<file path="config.mk">
export PLATFORM = ihp-sg13g2
export DESIGN_NAME = edge_detector_zc_flat
export DESIGN_NICKNAME = d
export VERILOG_FILES = /design/src/rtl/edge_detector_zc_if.sv /design/src/rtl/edge_detector_zc.sv /design/src/flat_wrapper.sv
export SDC_FILE = /design/constraint.sdc
export NUM_CORES = 1
export LEC_CHECK = 0
export ABC_AREA = 1
export BUFFER_PORTS_ARGS = -buffer_cell sg13g2_buf_2
export CAP_MARGIN = 20
export CORE_MARGIN = 20
export CORE_UTILIZATION = 35
export CTS_BUF_LIST = sg13g2_buf_8
export DETAILED_ROUTE_END_ITERATION = 16
export PLACE_DENSITY = 0.55
export SYNTH_ARGS = -nofsm -noshare
export SYNTH_HDL_FRONTEND = slang
export SYNTH_SLANG_ARGS = --single-unit
</file>
<file path="constraint.sdc">
create_clock -name clk -period 2.75 [get_ports clk]
set_input_delay 0.1375 -clock clk [delete_from_list [all_inputs] [get_ports clk]]
set_output_delay 0.1375 -clock clk [all_outputs]
set_load 0.02 [all_outputs]
</file>
<file path="src/rtl/edge_detector_zc_if.sv">
// Sample/edge bus for edge_detector_zc: the sample stream in, the second
// difference and edge measurements out.
interface edge_detector_zc_if #(
    parameter int DATA_WIDTH  = 20,
    parameter int COUNT_WIDTH = 16
);
    logic                          in_valid;
    logic [DATA_WIDTH-1:0]         in_data;
    logic signed [DATA_WIDTH+1:0]  d_value;
    logic                          d_valid;
    logic                          pulse;
    logic                          pulse_dir;
    logic [COUNT_WIDTH-1:0]        edge_count;
    logic [COUNT_WIDTH-1:0]        interval;
    logic                          interval_valid;

    modport master (
        output in_valid, in_data,
        input  d_value, d_valid, pulse, pulse_dir,
        input  edge_count, interval, interval_valid
    );

    modport slave (
        input  in_valid, in_data,
        output d_value, d_valid, pulse, pulse_dir,
        output edge_count, interval, interval_valid
    );
endinterface

</file>
<file path="src/rtl/edge_detector_zc.sv">
// Laplacian zero-crossing edge detector: second difference over a 3-sample
// window, dead-band classification, direction filter, holdoff and interval timing.
module edge_detector_zc #(
    parameter int DATA_WIDTH  = 20,
    parameter int THRESH      = 4,
    parameter int HOLDOFF     = 0,
    parameter int EDGE_MODE   = 0,
    parameter int COUNT_WIDTH = 16
) (
    input  logic              clk,
    input  logic              rst,
    edge_detector_zc_if.slave bus
);

    localparam int DW2 = DATA_WIDTH + 2;
    localparam int HW  = (HOLDOFF > 0) ? $clog2(HOLDOFF + 1) : 1;

    localparam logic signed [DW2-1:0] THR_POS = DW2'(THRESH);
    localparam logic signed [DW2-1:0] THR_NEG = -THR_POS;

    localparam logic [1:0] SIGN_NONE = 2'd0;
    localparam logic [1:0] SIGN_POS  = 2'd1;
    localparam logic [1:0] SIGN_NEG  = 2'd2;

    logic [DATA_WIDTH-1:0]  w0_q, w0_d;
    logic [DATA_WIDTH-1:0]  w1_q, w1_d;
    logic [1:0]             fill_q, fill_d;
    logic [1:0]             sign_q, sign_d;
    logic [HW-1:0]          hold_q, hold_d;
    logic [COUNT_WIDTH-1:0] smp_q, smp_d;
    logic signed [DW2-1:0]  d_value_q, d_value_d;
    logic                   d_valid_q, d_valid_d;
    logic                   pulse_q, pulse_d;
    logic                   pulse_dir_q, pulse_dir_d;
    logic [COUNT_WIDTH-1:0] edge_count_q, edge_count_d;
    logic [COUNT_WIDTH-1:0] interval_q, interval_d;
    logic                   interval_valid_q, interval_valid_d;

    logic signed [DW2-1:0]  d_calc;
    logic                   d_ok, is_pos, is_neg, rising, falling, dir_ok, emit;

    function automatic logic [COUNT_WIDTH-1:0] sat_inc(input logic [COUNT_WIDTH-1:0] v);
        return (&v) ? v : v + COUNT_WIDTH'(1);
    endfunction

    // Zero-extended operands keep the result exact: |d| <= 2^(DATA_WIDTH+1)-2.
    assign d_calc  = {2'b00, bus.in_data} - ({2'b00, w0_q} << 1) + {2'b00, w1_q};
    assign d_ok    = (fill_q >= 2'd2);
    assign is_pos  = d_ok && (d_calc >= THR_POS);
    assign is_neg  = d_ok && (d_calc <= THR_NEG);
    assign rising  = (sign_q == SIGN_NEG) && is_pos;
    assign falling = (sign_q == SIGN_POS) && is_neg;
    assign dir_ok  = (rising && (EDGE_MODE != 2)) || (falling && (EDGE_MODE != 1));
    assign emit    = bus.in_valid && dir_ok && (hold_q == '0);

    always_comb begin
        // NOTE: every next-state value starts from its hold value so no path
        // leaves a signal unassigned, which would otherwise infer a latch.
        w0_d             = w0_q;
        w1_d             = w1_q;
        fill_d           = fill_q;
        sign_d           = sign_q;
        hold_d           = hold_q;
        smp_d            = smp_q;
        d_value_d        = d_value_q;
        d_valid_d        = d_valid_q;
        pulse_d          = 1'b0;
        pulse_dir_d      = pulse_dir_q;
        edge_count_d     = edge_count_q;
        interval_d       = interval_q;
        interval_valid_d = interval_valid_q;

        if (bus.in_valid) begin
            w1_d = w0_q;
            w0_d = bus.in_data;
            if (fill_q != 2'd3) fill_d = fill_q + 2'd1;

            if (d_ok) begin
                d_value_d = d_calc;
                d_valid_d = 1'b1;
            end

            // Dead-band samples leave the remembered polarity untouched.
            if (is_pos)      sign_d = SIGN_POS;
            else if (is_neg) sign_d = SIGN_NEG;

            if (emit) begin
                pulse_d      = 1'b1;
                pulse_dir_d  = rising;
                edge_count_d = sat_inc(edge_count_q);
                hold_d       = HW'(HOLDOFF);
                if (edge_count_q != '0) begin
                    interval_d       = sat_inc(smp_q);
                    interval_valid_d = 1'b1;
                end
                smp_d = '0;
            end else begin
                if (hold_q != '0) hold_d = hold_q - HW'(1);
                smp_d = sat_inc(smp_q);
            end
        end
    end

    // NOTE: state registers use non-blocking assignments so every flop samples
    // the pre-edge values, independent of statement order.
    always_ff @(posedge clk) begin
        if (rst) begin
            w0_q             <= '0;
            w1_q             <= '0;
            fill_q           <= '0;
            sign_q           <= SIGN_NONE;
            hold_q           <= '0;
            smp_q            <= '0;
            d_value_q        <= '0;
            d_valid_q        <= 1'b0;
            pulse_q          <= 1'b0;
            pulse_dir_q      <= 1'b0;
            edge_count_q     <= '0;
            interval_q       <= '0;
            interval_valid_q <= 1'b0;
        end else begin
            w0_q             <= w0_d;
            w1_q             <= w1_d;
            fill_q           <= fill_d;
            sign_q           <= sign_d;
            hold_q           <= hold_d;
            smp_q            <= smp_d;
            d_value_q        <= d_value_d;
            d_valid_q        <= d_valid_d;
            pulse_q          <= pulse_d;
            pulse_dir_q      <= pulse_dir_d;
            edge_count_q     <= edge_count_d;
            interval_q       <= interval_d;
            interval_valid_q <= interval_valid_d;
        end
    end

    assign bus.d_value        = d_value_q;
    assign bus.d_valid        = d_valid_q;
    assign bus.pulse          = pulse_q;
    assign bus.pulse_dir      = pulse_dir_q;
    assign bus.edge_count     = edge_count_q;
    assign bus.interval       = interval_q;
    assign bus.interval_valid = interval_valid_q;

endmodule
</file>
<file path="src/flat_wrapper.sv">
// flat-port wrapper written by rule: the top's interface ports become plain ports
module edge_detector_zc_flat 
#(
    parameter int DATA_WIDTH  = 20,
    parameter int THRESH      = 4,
    parameter int HOLDOFF     = 0,
    parameter int EDGE_MODE   = 0,
    parameter int COUNT_WIDTH = 16
)
  (clk, rst, bus_in_valid, bus_in_data, bus_d_value, bus_d_valid, bus_pulse, bus_pulse_dir, bus_edge_count, bus_interval, bus_interval_valid);
  edge_detector_zc_if #(.DATA_WIDTH(DATA_WIDTH), .COUNT_WIDTH(COUNT_WIDTH)) bus_i ();
  input  logic clk;
  input  logic rst;
  input wire logic [$bits(bus_i.in_valid)-1:0] bus_in_valid;
  input wire logic [$bits(bus_i.in_data)-1:0] bus_in_data;
  output wire logic [$bits(bus_i.d_value)-1:0] bus_d_value;
  output wire logic [$bits(bus_i.d_valid)-1:0] bus_d_valid;
  output wire logic [$bits(bus_i.pulse)-1:0] bus_pulse;
  output wire logic [$bits(bus_i.pulse_dir)-1:0] bus_pulse_dir;
  output wire logic [$bits(bus_i.edge_count)-1:0] bus_edge_count;
  output wire logic [$bits(bus_i.interval)-1:0] bus_interval;
  output wire logic [$bits(bus_i.interval_valid)-1:0] bus_interval_valid;
  assign bus_i.in_valid = bus_in_valid;
  assign bus_i.in_data = bus_in_data;
  assign bus_d_value = bus_i.d_value;
  assign bus_d_valid = bus_i.d_valid;
  assign bus_pulse = bus_i.pulse;
  assign bus_pulse_dir = bus_i.pulse_dir;
  assign bus_edge_count = bus_i.edge_count;
  assign bus_interval = bus_i.interval;
  assign bus_interval_valid = bus_i.interval_valid;
  edge_detector_zc #(.DATA_WIDTH(DATA_WIDTH), .THRESH(THRESH), .HOLDOFF(HOLDOFF), .EDGE_MODE(EDGE_MODE), .COUNT_WIDTH(COUNT_WIDTH)) u_core (.clk(clk), .rst(rst), .bus(bus_i));
endmodule
</file>
* Yosys cells after proc, flatten, opt, wreduce, memory -nomap -nowiden *
Cells that the tools add are included.

storage, ports and cells
  flip-flop bits (word level) = 119
  latch bits = 0
  RAM bits = 0
  memory bits (read-only) = 0
  input bits = 23
  output and inout bits = 58
  logic and storage cells = 53
  memories kept = 0

cells by class
  add/subtract/negate cells = 6
  $mul = 0
  divide/modulo/power cells = 0
  magnitude comparators = 3
  eq/ne operators = 3
  shift operators = 0
  multiplexer cells = 7
  bitwise gates (word level) = 3
  reductions and logical operators = 18

operators by type and width
  kind                                                                number
  adder 16 x 1 -> 16 bit, second input constant                       2
  two-way mux 16 bit                                                  2
  AND reduction 16 bit                                                2
  adder 22 x 20 -> 22 bit                                             1
  greater-or-equal comparator 22 x 4 -> 1 bit, second input constant  1
  <= comparator 22 x 3 -> 1 bit, second input constant                1
  subtractor 20 x 21 -> 22 bit                                        1
  nonzero test 16 bit                                                 1
  AND reduction 2 bit                                                 4
  logical AND 1 bit                                                   6
  AND reduction 3 bit                                                 2
  two-way mux 2 bit                                                   2
  two-way mux 1 bit                                                   3
  inverter 1 bit                                                      3
  adder 2 x 1 -> 2 bit, second input constant                         1
  == test 2 x 1 -> 1 bit, second input constant                       1
  == test 2 bit, second input constant                                1
  greater-or-equal comparator 2 bit, second input constant            1
  != test 2 bit, second input constant                                1
  nonzero test 2 bit                                                  1
  OR reduction 2 bit                                                  1
  logical OR 1 bit                                                    1
  subtractor 1 bit, second input constant                             1

* Longest topological paths before layout *
Gate-level depths: netlist of run 1.

  word-level depth = 9
  gate-level depth with buffers = 36
  mapped depth without buffers = 34

* Worst setup path before layout of run 1 *
OpenSTA, ideal clock, no wires.

  kind = flip-flop to flip-flop
  start = register u_core.w0_q[2]
  end = register u_core.interval_q[10] (netlist: u_core.bus.interval[10])
  arrival time = 2.248 ns
  data required time = 2.629 ns
  path slack = 0.381 ns
  cell stages (with the launch flop) = 30
  buffers on the path = 3
  cells stage by stage = dfrbpq_1 > xnor2_1 > a21oi_1 > nand2_1 > nor2b_2 > nand3_1 > nand2_2 > nand3_1 > nand2_2 > nand2_2 > nand2_2 > nand3_1 > nand2_2 > nand2_2 > nand2_2 > nand2_2 > nand3_1 > nand3_1 > nand2_2 > nand2_2 > nand2_2 > nand3_1 > a21oi_2 > nand3_1 > nand2_2 > buf_8 > buf_16 > buf_16 > a21oi_1 > nor2_1

on the way
  longest elaborated chain between the ends = 9
  elaborated cells on any way between the ends = 12
  classes of those cells = add/sub: 2; order compare: 2; reduce/logical: 8

ends and longest elaborated chain
  item                                                                                          line                                            source
  start, declared                                                                               edge_detector_zc.sv:25                          logic [DATA_WIDTH-1:0] w0_q, w0_d;
  start signal, assigned                                                                        edge_detector_zc.sv:122                         w0_q <= w0_d;
  subtractor 20 x 21 -> 22 bit *                                                                edge_detector_zc.sv:47                          assign d_calc = {2'b00, bus.in_data} - ({2'b00, w0_q} << 1) + {2'b00, w1_q};
  adder 22 x 20 -> 22 bit *                                                                     edge_detector_zc.sv:47
  greater-or-equal comparator 22 x 4 -> 1 bit or <= comparator 22 x 3 -> 1 bit (tied branches)  edge_detector_zc.sv:49, edge_detector_zc.sv:50
  logical AND 1 bit, on equally long branches                                                   edge_detector_zc.sv:49, edge_detector_zc.sv:50
  logical AND 1 bit, on equally long branches                                                   edge_detector_zc.sv:51, edge_detector_zc.sv:52
  logical OR 1 bit *                                                                            edge_detector_zc.sv:53                          assign dir_ok = (rising && (EDGE_MODE != 2)) || (falling && (EDGE_MODE != 1));
  logical AND 1 bit * (2 in series)                                                             edge_detector_zc.sv:54                          assign emit = bus.in_valid && dir_ok && (hold_q == '0);
  AND reduction 3 bit (no line) *                                                               n/a
  end signal, assigned                                                                          edge_detector_zc.sv:133                         interval_q <= interval_d;
  end, declared                                                                                 edge_detector_zc.sv:36                          logic [COUNT_WIDTH-1:0] interval_q, interval_d;

Every way passes the cells marked *; elsewhere a longest branch is shown, timed or not.
A chain may end at the register's enable or synchronous reset.

* Worst setup path in the final report of run 1 *
  start = register u_core.w0_q[1]
  end = register u_core.d_value_q[18] (netlist: u_core.bus.d_value[18])

on the way
  longest elaborated chain between the ends = 2

ends and longest elaborated chain
  item                          line                     source
  subtractor 20 x 21 -> 22 bit  edge_detector_zc.sv:47
  adder 22 x 20 -> 22 bit       edge_detector_zc.sv:47
  end signal, assigned          edge_detector_zc.sv:128  d_value_q <= d_value_d;
  end, declared                 edge_detector_zc.sv:31   logic signed [DW2-1:0] d_value_q, d_value_d;

No other way between the ends.

==> run summary, run 1 <==
total power: 5.18 mW
dpl cells: 1155
final hold slack: 35.3 ps
final setup fails: 0
Synth Register Bits: 118
largest net degree at the start of global routing: 17
RSZ-0062 raised after global routing: yes
CP required: 2930 ps
clock slew at the register clock pins of the worst setup and hold paths: 30 ps
status: finished, violations left
Post-DP HPWL: 18300 µm
via count: 6397
Final Non-Filler Cells: 1274
CP Data Arrival Time: 2900 ps
share of post-route cells with drive strength above 1: 0.193
commonest cells after routing, fill and taps aside: a21oi_1, buf_1, tiehi
CP max stage cell: dfrbpq_2
first-pass GRT wire length: 39200 µm
Well Taps: 0
Initial Utilization: 0.357
Max-Cap Viols: 0
gr ovfl total: 0
Mean Syn Cell Area: 14.0 µm²
fin crit share: 0.991
Worst Max-Slew Pin Slew: 447 ps
max-fanout violation count: 1
floorplan core area: 36200 µm²
utilization after layout: 0.461
Pwr Density: 311 nW/µm²
H-tree Lvls: 5
commonest non-fill, non-tap cell in the layout: a21oi_1
router iterations before antenna repair: 6
CTS root buf: buf_8
final net count: 1289
TritonCTS Sinks: 118
Post-Synthesis Cells: 925
Vias/cell: 5.02
Post-DRT Antenna Nets: 0
Cell Area, Synth: 12900 µm²
Total GRT Usage: 0.0609
CP max FO: 5
CP most frequent cell: buf_1
YS warnings: 1
CP endpoint kind: flip-flop
final worst slack: 24.0 ps
Die Y: 232 µm
final hold viol count: 0
peak supply drop: 6350 µV
largest cells by area after synthesis: dfrbpq_1, a21oi_1, nand2_1, xnor2_1, o21ai_1
DRT Wirelength: 24600 µm
Final min period: 2730 ps
Design Area, Final: 16700 µm²
Layout area overhead: 29.0%
HP Class: primary input to flip-flop
Routability Congestion: 0.490
startpoint types: flip-flop
Port Buffer Count: 80
CTS Buf Count: 49
max incr delay on CP: 200 ps
Setup Skew: 9.59 ps
failing checks: max-fanout violations
DRC: 0
crit path kind: flip-flop to flip-flop
Slew headroom: 0.822
area fraction of the dominant cell type after synthesis: 0.447
Ant. Diodes: 0
antenna violations before repair: 0
DP Worst Slack: -27.1 ps
ys flop type: dfrbpq_1
fmax: 0.367 GHz
CTS tree: built
sequential share of the synthesized area: 0.447
Iteration-0 DRC Markers: 216
worst-skew pair later-pin latency: 310 ps
die width: 232 µm
Slew Viols, Final: 0
vias in the first global route: 6716
Setup TNS: 0 ps
cell taking the most area after synthesis: dfrbpq_1
count of cell types in the netlist: 30
IO Count: 81
CTS Buffer Depth: 3
post-placement cell area: 14600 µm²
FP Rows: 50
Leak: 1290 nW
wire per inst: 19.3 µm
die area: 53900 µm²
-- path summary, 6_finish.rpt --
kind                                       startpoint                             endpoint  slack (ps)  depth (start not counted)
setup / recovery          u_core.w0_q[1]$_SDFFE_PP0P_  u_core.bus.d_value[18]$_SDFFE_PP0P_          20                         35
hold / removal                         bus_in_data[6]          u_core.w0_q[6]$_SDFFE_PP0P_          40                          3
setup reg to reg          u_core.w0_q[1]$_SDFFE_PP0P_  u_core.bus.d_value[18]$_SDFFE_PP0P_          20                         35
hold reg to reg   u_core.bus.interval[4]$_SDFFE_PP0P_  u_core.bus.interval[4]$_SDFFE_PP0P_         280                          2
-- registers in the layout, summed over array words and instances, names as in the netlist, 2 cells and up --
name and cells:
u_core.fill_q 2, u_core.w1_q 20, u_core.sign_q 2, u_core.bus.d_value 22, u_core.w0_q 20, u_core.smp_q 16, u_core.bus.interval 16, u_core.bus.edge_count 16
-- layer usage --
metal,routed length (µm),GRT usage
Metal5,0,0
Metal4,212,0.000645
Metal3,10900,0.102
Metal2,13600,0.146
-- worst max-delay path: cells and delay by family (launching register included) --
kind	cells	cell delay (ps)
AOI/OAI and AO/OA	2	110
buffers and inverters	14	1010
and+or+nand+nor	18	1170
xor gates and xnor gates	1	100
DFF	1	200
-- cells in the mapped netlist, drive strengths merged, types with 2 or more instances --
library cell,instances
a21oi,134
and3,2
buf,44
dfrbpq,118
inv,107
nand2,161
nand2b,15
nand3,51
nand4,2
nor2,85
nor2b,31
nor3,26
nor4,4
o21ai,79
xnor2,50
xor2,12
-- cell families after synthesis --
| kind of cell | after synthesis | share of synthesized area |
|---|---|---|
| xor gates and xnor gates | 62 | 0.0697 |
| and+or+nand+nor | 379 | 0.241 |
| AOI/OAI and AO/OA | 214 | 0.153 |
| other | 1 | 0.000562 |
| buffers and inverters | 151 | 0.0888 |
| DFF | 118 | 0.447 |
-- layout make-up --
cell class / instances / area [µm²]
Tie cell: 118 / 856
Multi-Input combinational cell: 655 / 6260
Clock buffer: 49 / 1160
Sequential cell: 118 / 5790
Inverter: 107 / 595
Timing Repair Buffer: 217 / 1960
Clock inverter: 10 / 54.4
Fill cell: 2308 / 19500
-- repair_timing --
| action | in CTS | in global routing |
|---|---|---|
| gates resized for setup | 4 | 78 |
| pin swaps | 2 | 25 |
| setup buffers | 26 | 38 |
| endpoints found under the setup margin | 29 | 52 |
| hold buffers | 0 | 0 |
-- power breakdown --
group	switching, mW	internal, mW
sequential	0.0295	2.40
combinational	0.463	0.349
clock	0.628	1.31
(Power assumes the default switching activity.)
==> run 2, diff against run 1 <==
--- a/config.mk
+++ b/config.mk
@@ -5,14 +5,14 @@
 export SDC_FILE = /design/constraint.sdc
 export NUM_CORES = 1
 export LEC_CHECK = 0
-export ABC_AREA = 1
+export ABC_AREA = 0
 export BUFFER_PORTS_ARGS = -buffer_cell sg13g2_buf_2
 export CAP_MARGIN = 20
 export CORE_MARGIN = 20
 export CORE_UTILIZATION = 35
 export CTS_BUF_LIST = sg13g2_buf_8
 export DETAILED_ROUTE_END_ITERATION = 16
-export PLACE_DENSITY = 0.55
+export PLACE_DENSITY = 0.54
 export SYNTH_ARGS = -nofsm -noshare
 export SYNTH_HDL_FRONTEND = slang
 export SYNTH_SLANG_ARGS = --single-unit
==> run 2 against run 1 <==
The flow finishes with violations (max-fanout violations, negative setup slack). Synthesized cell count increased by 23%. Utilization decreased by 0.71 points. Worst hold slack about the same. Maximum frequency decreased by 5.6%. Cell area increased by 20%. Global-route usage increased by 0.82 points. Sequential share of layout area decreased by 5.7 points. Combinational power increased by 17%. Sequential power about the same. Worst setup slack got worse by 160 ps. Clock power about the same. Clock-buffer cell count unchanged. Critical endpoint is now u_core.bus.edge_count[2]$_SDFFE_PP0P_. Highest routed layer unchanged.
==> run summary, run 2 <==
gr ovfl total: 0
sw frac: 0.225
dpl cells: 1460
share of post-route cells with drive strength above 1: 0.128
Die Y: 252 µm
final net count: 1571
count leader, synth: a21oi_1
P_sw: 1.19 mW
HP Class: primary input to flip-flop
crit path kind: flip-flop to flip-flop
CP max stage cell: dfrbpq_1
max-fanout violation count: 1
final worst slack: -138 ps
fmax: 0.346 GHz
die area: 63500 µm²
largest cells by area after synthesis: dfrbpq_1, a21oi_1, xnor2_1, nand2_1, mux2_1
CP Data Arrival Time: 3070 ps
Initial Utilization: 0.358
floorplan core area: 44000 µm²
CP required: 2930 ps
CTS Buf Count: 49
r2r startpoint: u_core.w1_q[2]$_SDFFE_PP0P_
clock slew at the register clock pins of the worst setup and hold paths: 20 ps
failing checks: max-fanout violations, negative setup slack
commonest non-fill, non-tap cell in the layout: buf_1
count of cell types in the netlist: 35
Ant. Diodes: 0
Hold Buf Count CTS: 0
ys flop type: dfrbpq_1
sequential share of the synthesized area: 0.367
DRC: 0
H-tree Lvls: 5
Final Non-Filler Cells: 1556
antenna violations before repair: 0
Port Buffer Count: 80
Cell Area, Synth: 15700 µm²
Layout area overhead: 26.8%
top cells by count, synth: a21oi_1, dfrbpq_1, nand2_1
Post-DP HPWL: 25700 µm
max FFs per register: 22
Iteration-0 DRC Markers: 312
first-pass GRT wire length: 53300 µm
Total GRT Usage: 0.0690
Routability Congestion: 0.501
Well Taps: 0
Leak: 1590 nW
router iterations before antenna repair: 6
Sequential Power Share: 0.453
YS warnings: 1
Mean Syn Cell Area: 13.9 µm²
largest net degree at the start of global routing: 17
Synth Register Bits: 118
Post-Synthesis Cells: 1136
area fraction of the dominant cell type after synthesis: 0.367
final setup fails: 48
Filler cells: 2782
post-placement cell area: 18300 µm²
wire per inst: 21.0 µm
CP max FO: 8
CTS Buffer Depth: 3
Setup Skew: 7.16 ps
TritonCTS Sinks: 118
max incr delay on CP: 180 ps
startpoint types: flip-flop
Crit path max-delay family: simple AND/OR/NAND/NOR gates
status: finished, violations left
fin crit share: 1.05
Pwr Density: 266 nW/µm²
vias in the first global route: 8760
DRT Wirelength: 32700 µm
final hold slack: 35.6 ps
Worst Max-Slew Pin Slew: 306 ps
Slew headroom: 0.878
commonest cells after routing, fill and taps aside: buf_1, a21oi_1, dfrbpq_1, tiehi, nand2_1
cell taking the most area after synthesis: dfrbpq_1
DP Worst Slack: -314 ps
worst hold path startpoint: bus_in_data[6]
CP Cell Sequence: xnor2_1, xor2_1, a221oi_1, buf_2, buf_2, buf_8, a21oi_2, buf_1, or3_1, buf_2, nand3_1, buf_1, and4_1, and4_1, nand4_1, nor4_2, nand4_1, nand3_1, nand2_2, buf_2, nand4_1, mux2_1
CP most frequent cell: buf_2
die width: 252 µm
FP Rows: 55
Buf/Inv on CP: 7
peak supply drop: 6230 µV
Final min period: 2890 ps
CP endpoint kind: flip-flop
Slew Viols, Final: 0
via count: 8474
Int Power: 4.12 mW
worst-skew pair later-pin latency: 310 ps
Max-Cap Viols: 0
IO Count: 81
combinational share of power: 0.179
Setup TNS: -4720 ps
Vias/cell: 5.45
crit path from: u_core.w1_q[2]$_SDFFE_PP0P_
final hold viol count: 0
Post-DRT Antenna Nets: 0
RSZ-0062 raised after global routing: yes
CTS root buf: buf_8
CTS tree: built
clock network power share: 0.368
Design Area, Final: 20000 µm²
## run 2: stage by stage
step,total power [mW],utilization
2_1_floorplan,3.00,-
4_1_cts,5.35,0.452
6_report,5.32,0.453
3_5_place_dp,3.31,0.415
3_3_place_gp,3.31,0.415
5_1_grt,5.57,0.453
## run 2: path summary, 6_finish.rpt
kind	endpoint	slack (ps)	depth (start not counted)
min	u_core.w0_q[6]$_SDFFE_PP0P_	40	3
max reg2reg	u_core.bus.edge_count[2]$_SDFFE_PP0P_	-140	22
min reg2reg	u_core.fill_q[0]$_SDFFE_PP0P_	290	1
max	u_core.bus.edge_count[2]$_SDFFE_PP0P_	-140	22
## run 2: cell families (layout without fill, tap and decap cells)
group | after synthesis | after routing | share of synthesized area
simple gates | 531 | 531 | 0.304
compound gates | 236 | 236 | 0.148
buf+inv | 135 | 438 | 0.0655
flops | 118 | 118 | 0.367
xor+xnor | 76 | 76 | 0.0701
mux | 39 | 39 | 0.0450
other cells | 1 | 118 | 0.000461
## run 2: power groups by stage
stage                     clock network [mW]  logic (mW)  registers, mW
final                                   1.96       0.954           2.41
after global routing                    2.09        1.07           2.41
after CTS                               2.00       0.951           2.41
after detailed placement                   0       0.888           2.42
after global placement                     0       0.885           2.42
after floorplan                            0       0.579           2.42
## run 2: repair_timing
action,4_1_cts,5_1_grt
pin swaps,31,36
gates resized for setup,24,18
setup buffers,47,16
setup endpoints to repair,49,54
## run 2: per-layer routing
metal	global-route usage	vias up	wire length, µm
Metal5	0	-	0
Metal2	0.166	3714	17200
Metal4	0.000543	0	532
Metal3	0.115	81	15000
Metal1	-	4679	-
## run 2: layout make-up
class                      instances  area [µm²]  area share
clock inverter                    10        54.4     0.00273
multi-input combinational        882        9020       0.452
tie                              118         856      0.0429
sequential                       118        5780       0.290
timing repair buffer             345        2900       0.146
clock buffer                      49        1160      0.0579
inverter                          34         185     0.00927
## run 2: worst min-delay path: stages
cell and delay (ps):
buf_2 70, nand2_1 40, a21oi_1 50
==> run 3, diff against run 2 <==
==> constraint.sdc (replaced) <==
create_clock -name clk -period 2.75 [get_ports clk]
set_input_delay 0.275 -clock clk [delete_from_list [all_inputs] [get_ports clk]]
set_output_delay 0.275 -clock clk [all_outputs]
set_load 0.02 [all_outputs]
==> run 3 against run 2 <==
The flow still finishes with violations (max-fanout violations, negative setup slack). Sequential share of layout area decreased by 0.48 points. Utilization increased by 0.77 points. Via count increased by 1.9%. First-iteration DRC count increased by 9.6%. Clock-buffer cell count unchanged. Largest power group unchanged.
==> run summary, run 3 (same netlist as run 2, synthesis figures left out) <==
DRT Wirelength: 33400 µm
failing checks: max-fanout violations, negative setup slack
vias in the first global route: 8985
status: finished, violations left
RSZ-0062 raised after global routing: yes
Port Buffer Count: 80
CTS tree: built
Setup Skew: 13.8 ps
gr ovfl total: 0
Total GRT Usage: 0.0706
HP Class: primary input to flip-flop
IO Count: 81
startpoint types: flip-flop
clock network power share: 0.366
CP max stage cell: dfrbpq_1
CP Data Arrival Time: 3000 ps
commonest cells after routing, fill and taps aside: buf_1, a21oi_1, tiehi
peak supply drop: 12300 µV
Initial Utilization: 0.358
commonest non-fill, non-tap cell in the layout: buf_1
Max-Cap Viols: 0
total power: 5.33 mW
antenna violations before repair: 0
largest net degree at the start of global routing: 17
dpl cells: 1504
Int Power: 4.14 mW
Die Y: 252 µm
FP Rows: 55
CP required: 2940 ps
CP endpoint kind: flip-flop
Setup TNS: -1390 ps
Post-DP HPWL: 26100 µm
Pwr Density: 263 nW/µm²
Final Non-Filler Cells: 1611
post-placement cell area: 18600 µm²
Hold Buf Count CTS: 0
Buf/Inv on CP: 7
max FFs per register: 22
Routability Congestion: 0.501
CTS Buffer Depth: 3
router iterations before antenna repair: 4
max-fanout violation count: 1
Well Taps: 0
P_sw: 1.19 mW
die area: 63500 µm²
final setup fails: 41
via count: 8636
die width: 252 µm
Slew headroom: 0.890
Vias/cell: 5.36
crit path kind: flip-flop to flip-flop
final hold viol count: 0
Leak: 1560 nW
TritonCTS Sinks: 118
Slew Viols, Final: 0
DP Worst Slack: -353 ps
Sequential Power Share: 0.451
worst-skew pair later-pin latency: 310 ps
DRC: 0
share of post-route cells with drive strength above 1: 0.116
floorplan core area: 44000 µm²
max incr delay on CP: 180 ps
CTS Buf Count: 49
sw frac: 0.224
CTS root buf: buf_8
CP max FO: 7
wire per inst: 20.7 µm
first-pass GRT wire length: 54600 µm
fmax: 0.355 GHz
Layout area overhead: 28.9%
combinational share of power: 0.183
final net count: 1626
final worst slack: -64.2 ps
Iteration-0 DRC Markers: 342
clock slew at the register clock pins of the worst setup and hold paths: 30 ps
Design Area, Final: 20300 µm²
CP Cell Sequence: xnor2_1, xor2_1, a221oi_1, buf_2, o21ai_1, buf_2, or3_1, buf_2, nand3_1, buf_1, and4_1, and4_1, nand4_1, nor4_2, nand4_1, buf_1, nand3_1, nand2_2, buf_8, buf_16, nand3_1, mux2_1
H-tree Lvls: 5
Crit path max-delay family: simple AND/OR/NAND/NOR gates
Final min period: 2810 ps
Post-DRT Antenna Nets: 0
fin crit share: 1.02
Ant. Diodes: 0
Worst Max-Slew Pin Slew: 275 ps
run 3: cell count changes in the layout (fill, tap and decap cells not counted), sizes merged:
cell / change
buf: +55
run 3: layer usage:
layer | routed length (µm) | vias up | track usage
Metal1 | - | 4797 | -
Metal2 | 17600 | 3724 | 0.170
Metal3 | 15100 | 115 | 0.117
Metal4 | 667 | 0 | 0.00109
Metal5 | 0 | - | 0
run 3: path summary, 6_finish.rpt:
check	startpoint	to	slack [ps]	cells after the start
setup / recovery	u_core.w1_q[2]$_SDFFE_PP0P_	u_core.bus.edge_count[11]$_SDFFE_PP0P_	-60	22
hold / removal	bus_in_data[4]	u_core.w0_q[4]$_SDFFE_PP0P_	190	3
setup reg to reg	u_core.w1_q[2]$_SDFFE_PP0P_	u_core.bus.edge_count[11]$_SDFFE_PP0P_	-60	22
hold reg to reg	u_core.fill_q[0]$_SDFFE_PP0P_	u_core.fill_q[0]$_SDFFE_PP0P_	290	1
run 3: power by group through the flow:
stage,Combinational (mW),Clock (mW),Sequential (mW)
2_1_floorplan,0.579,0,2.42
3_3_place_gp,0.912,0,2.43
3_5_place_dp,0.916,0,2.43
4_1_cts,0.956,1.99,2.41
5_1_grt,1.09,2.09,2.41
6_report,0.974,1.95,2.41
run 3: layout make-up:
class / count / area (µm²)
sequential: 118 / 5780
fill: 2817 / 23700
tie: 118 / 856
clock inverter: 10 / 54.4
clock buffer: 49 / 1160
multi-input combinational: 882 / 8990
inverter: 34 / 185
timing repair buffer: 400 / 3270
run 3: stage by stage:
step           utilization  hold WS [ps]
2_1_floorplan            -           263
3_3_place_gp         0.422           275
3_5_place_dp         0.422           287
4_1_cts              0.458           164
5_1_grt              0.461           174
6_report             0.461           189
run 3: what timing repair did:
item / CTS / global route
endpoints found under the setup margin: 49 / 53
setup buffers: 41 / 14
resized for setup: 9 / 10
pin swaps: 34 / 33
run 3: worst register-to-register path, delay by kind of cell (launching register included):
kind | cells | stage delay, ps
muxes | 1 | 180
xor gates and xnor gates | 2 | 230
and+or+nand+nor | 10 | 1180
AOI/OAI and AO/OA | 2 | 220
buffers and inverters | 7 | 720
DFF | 1 | 180
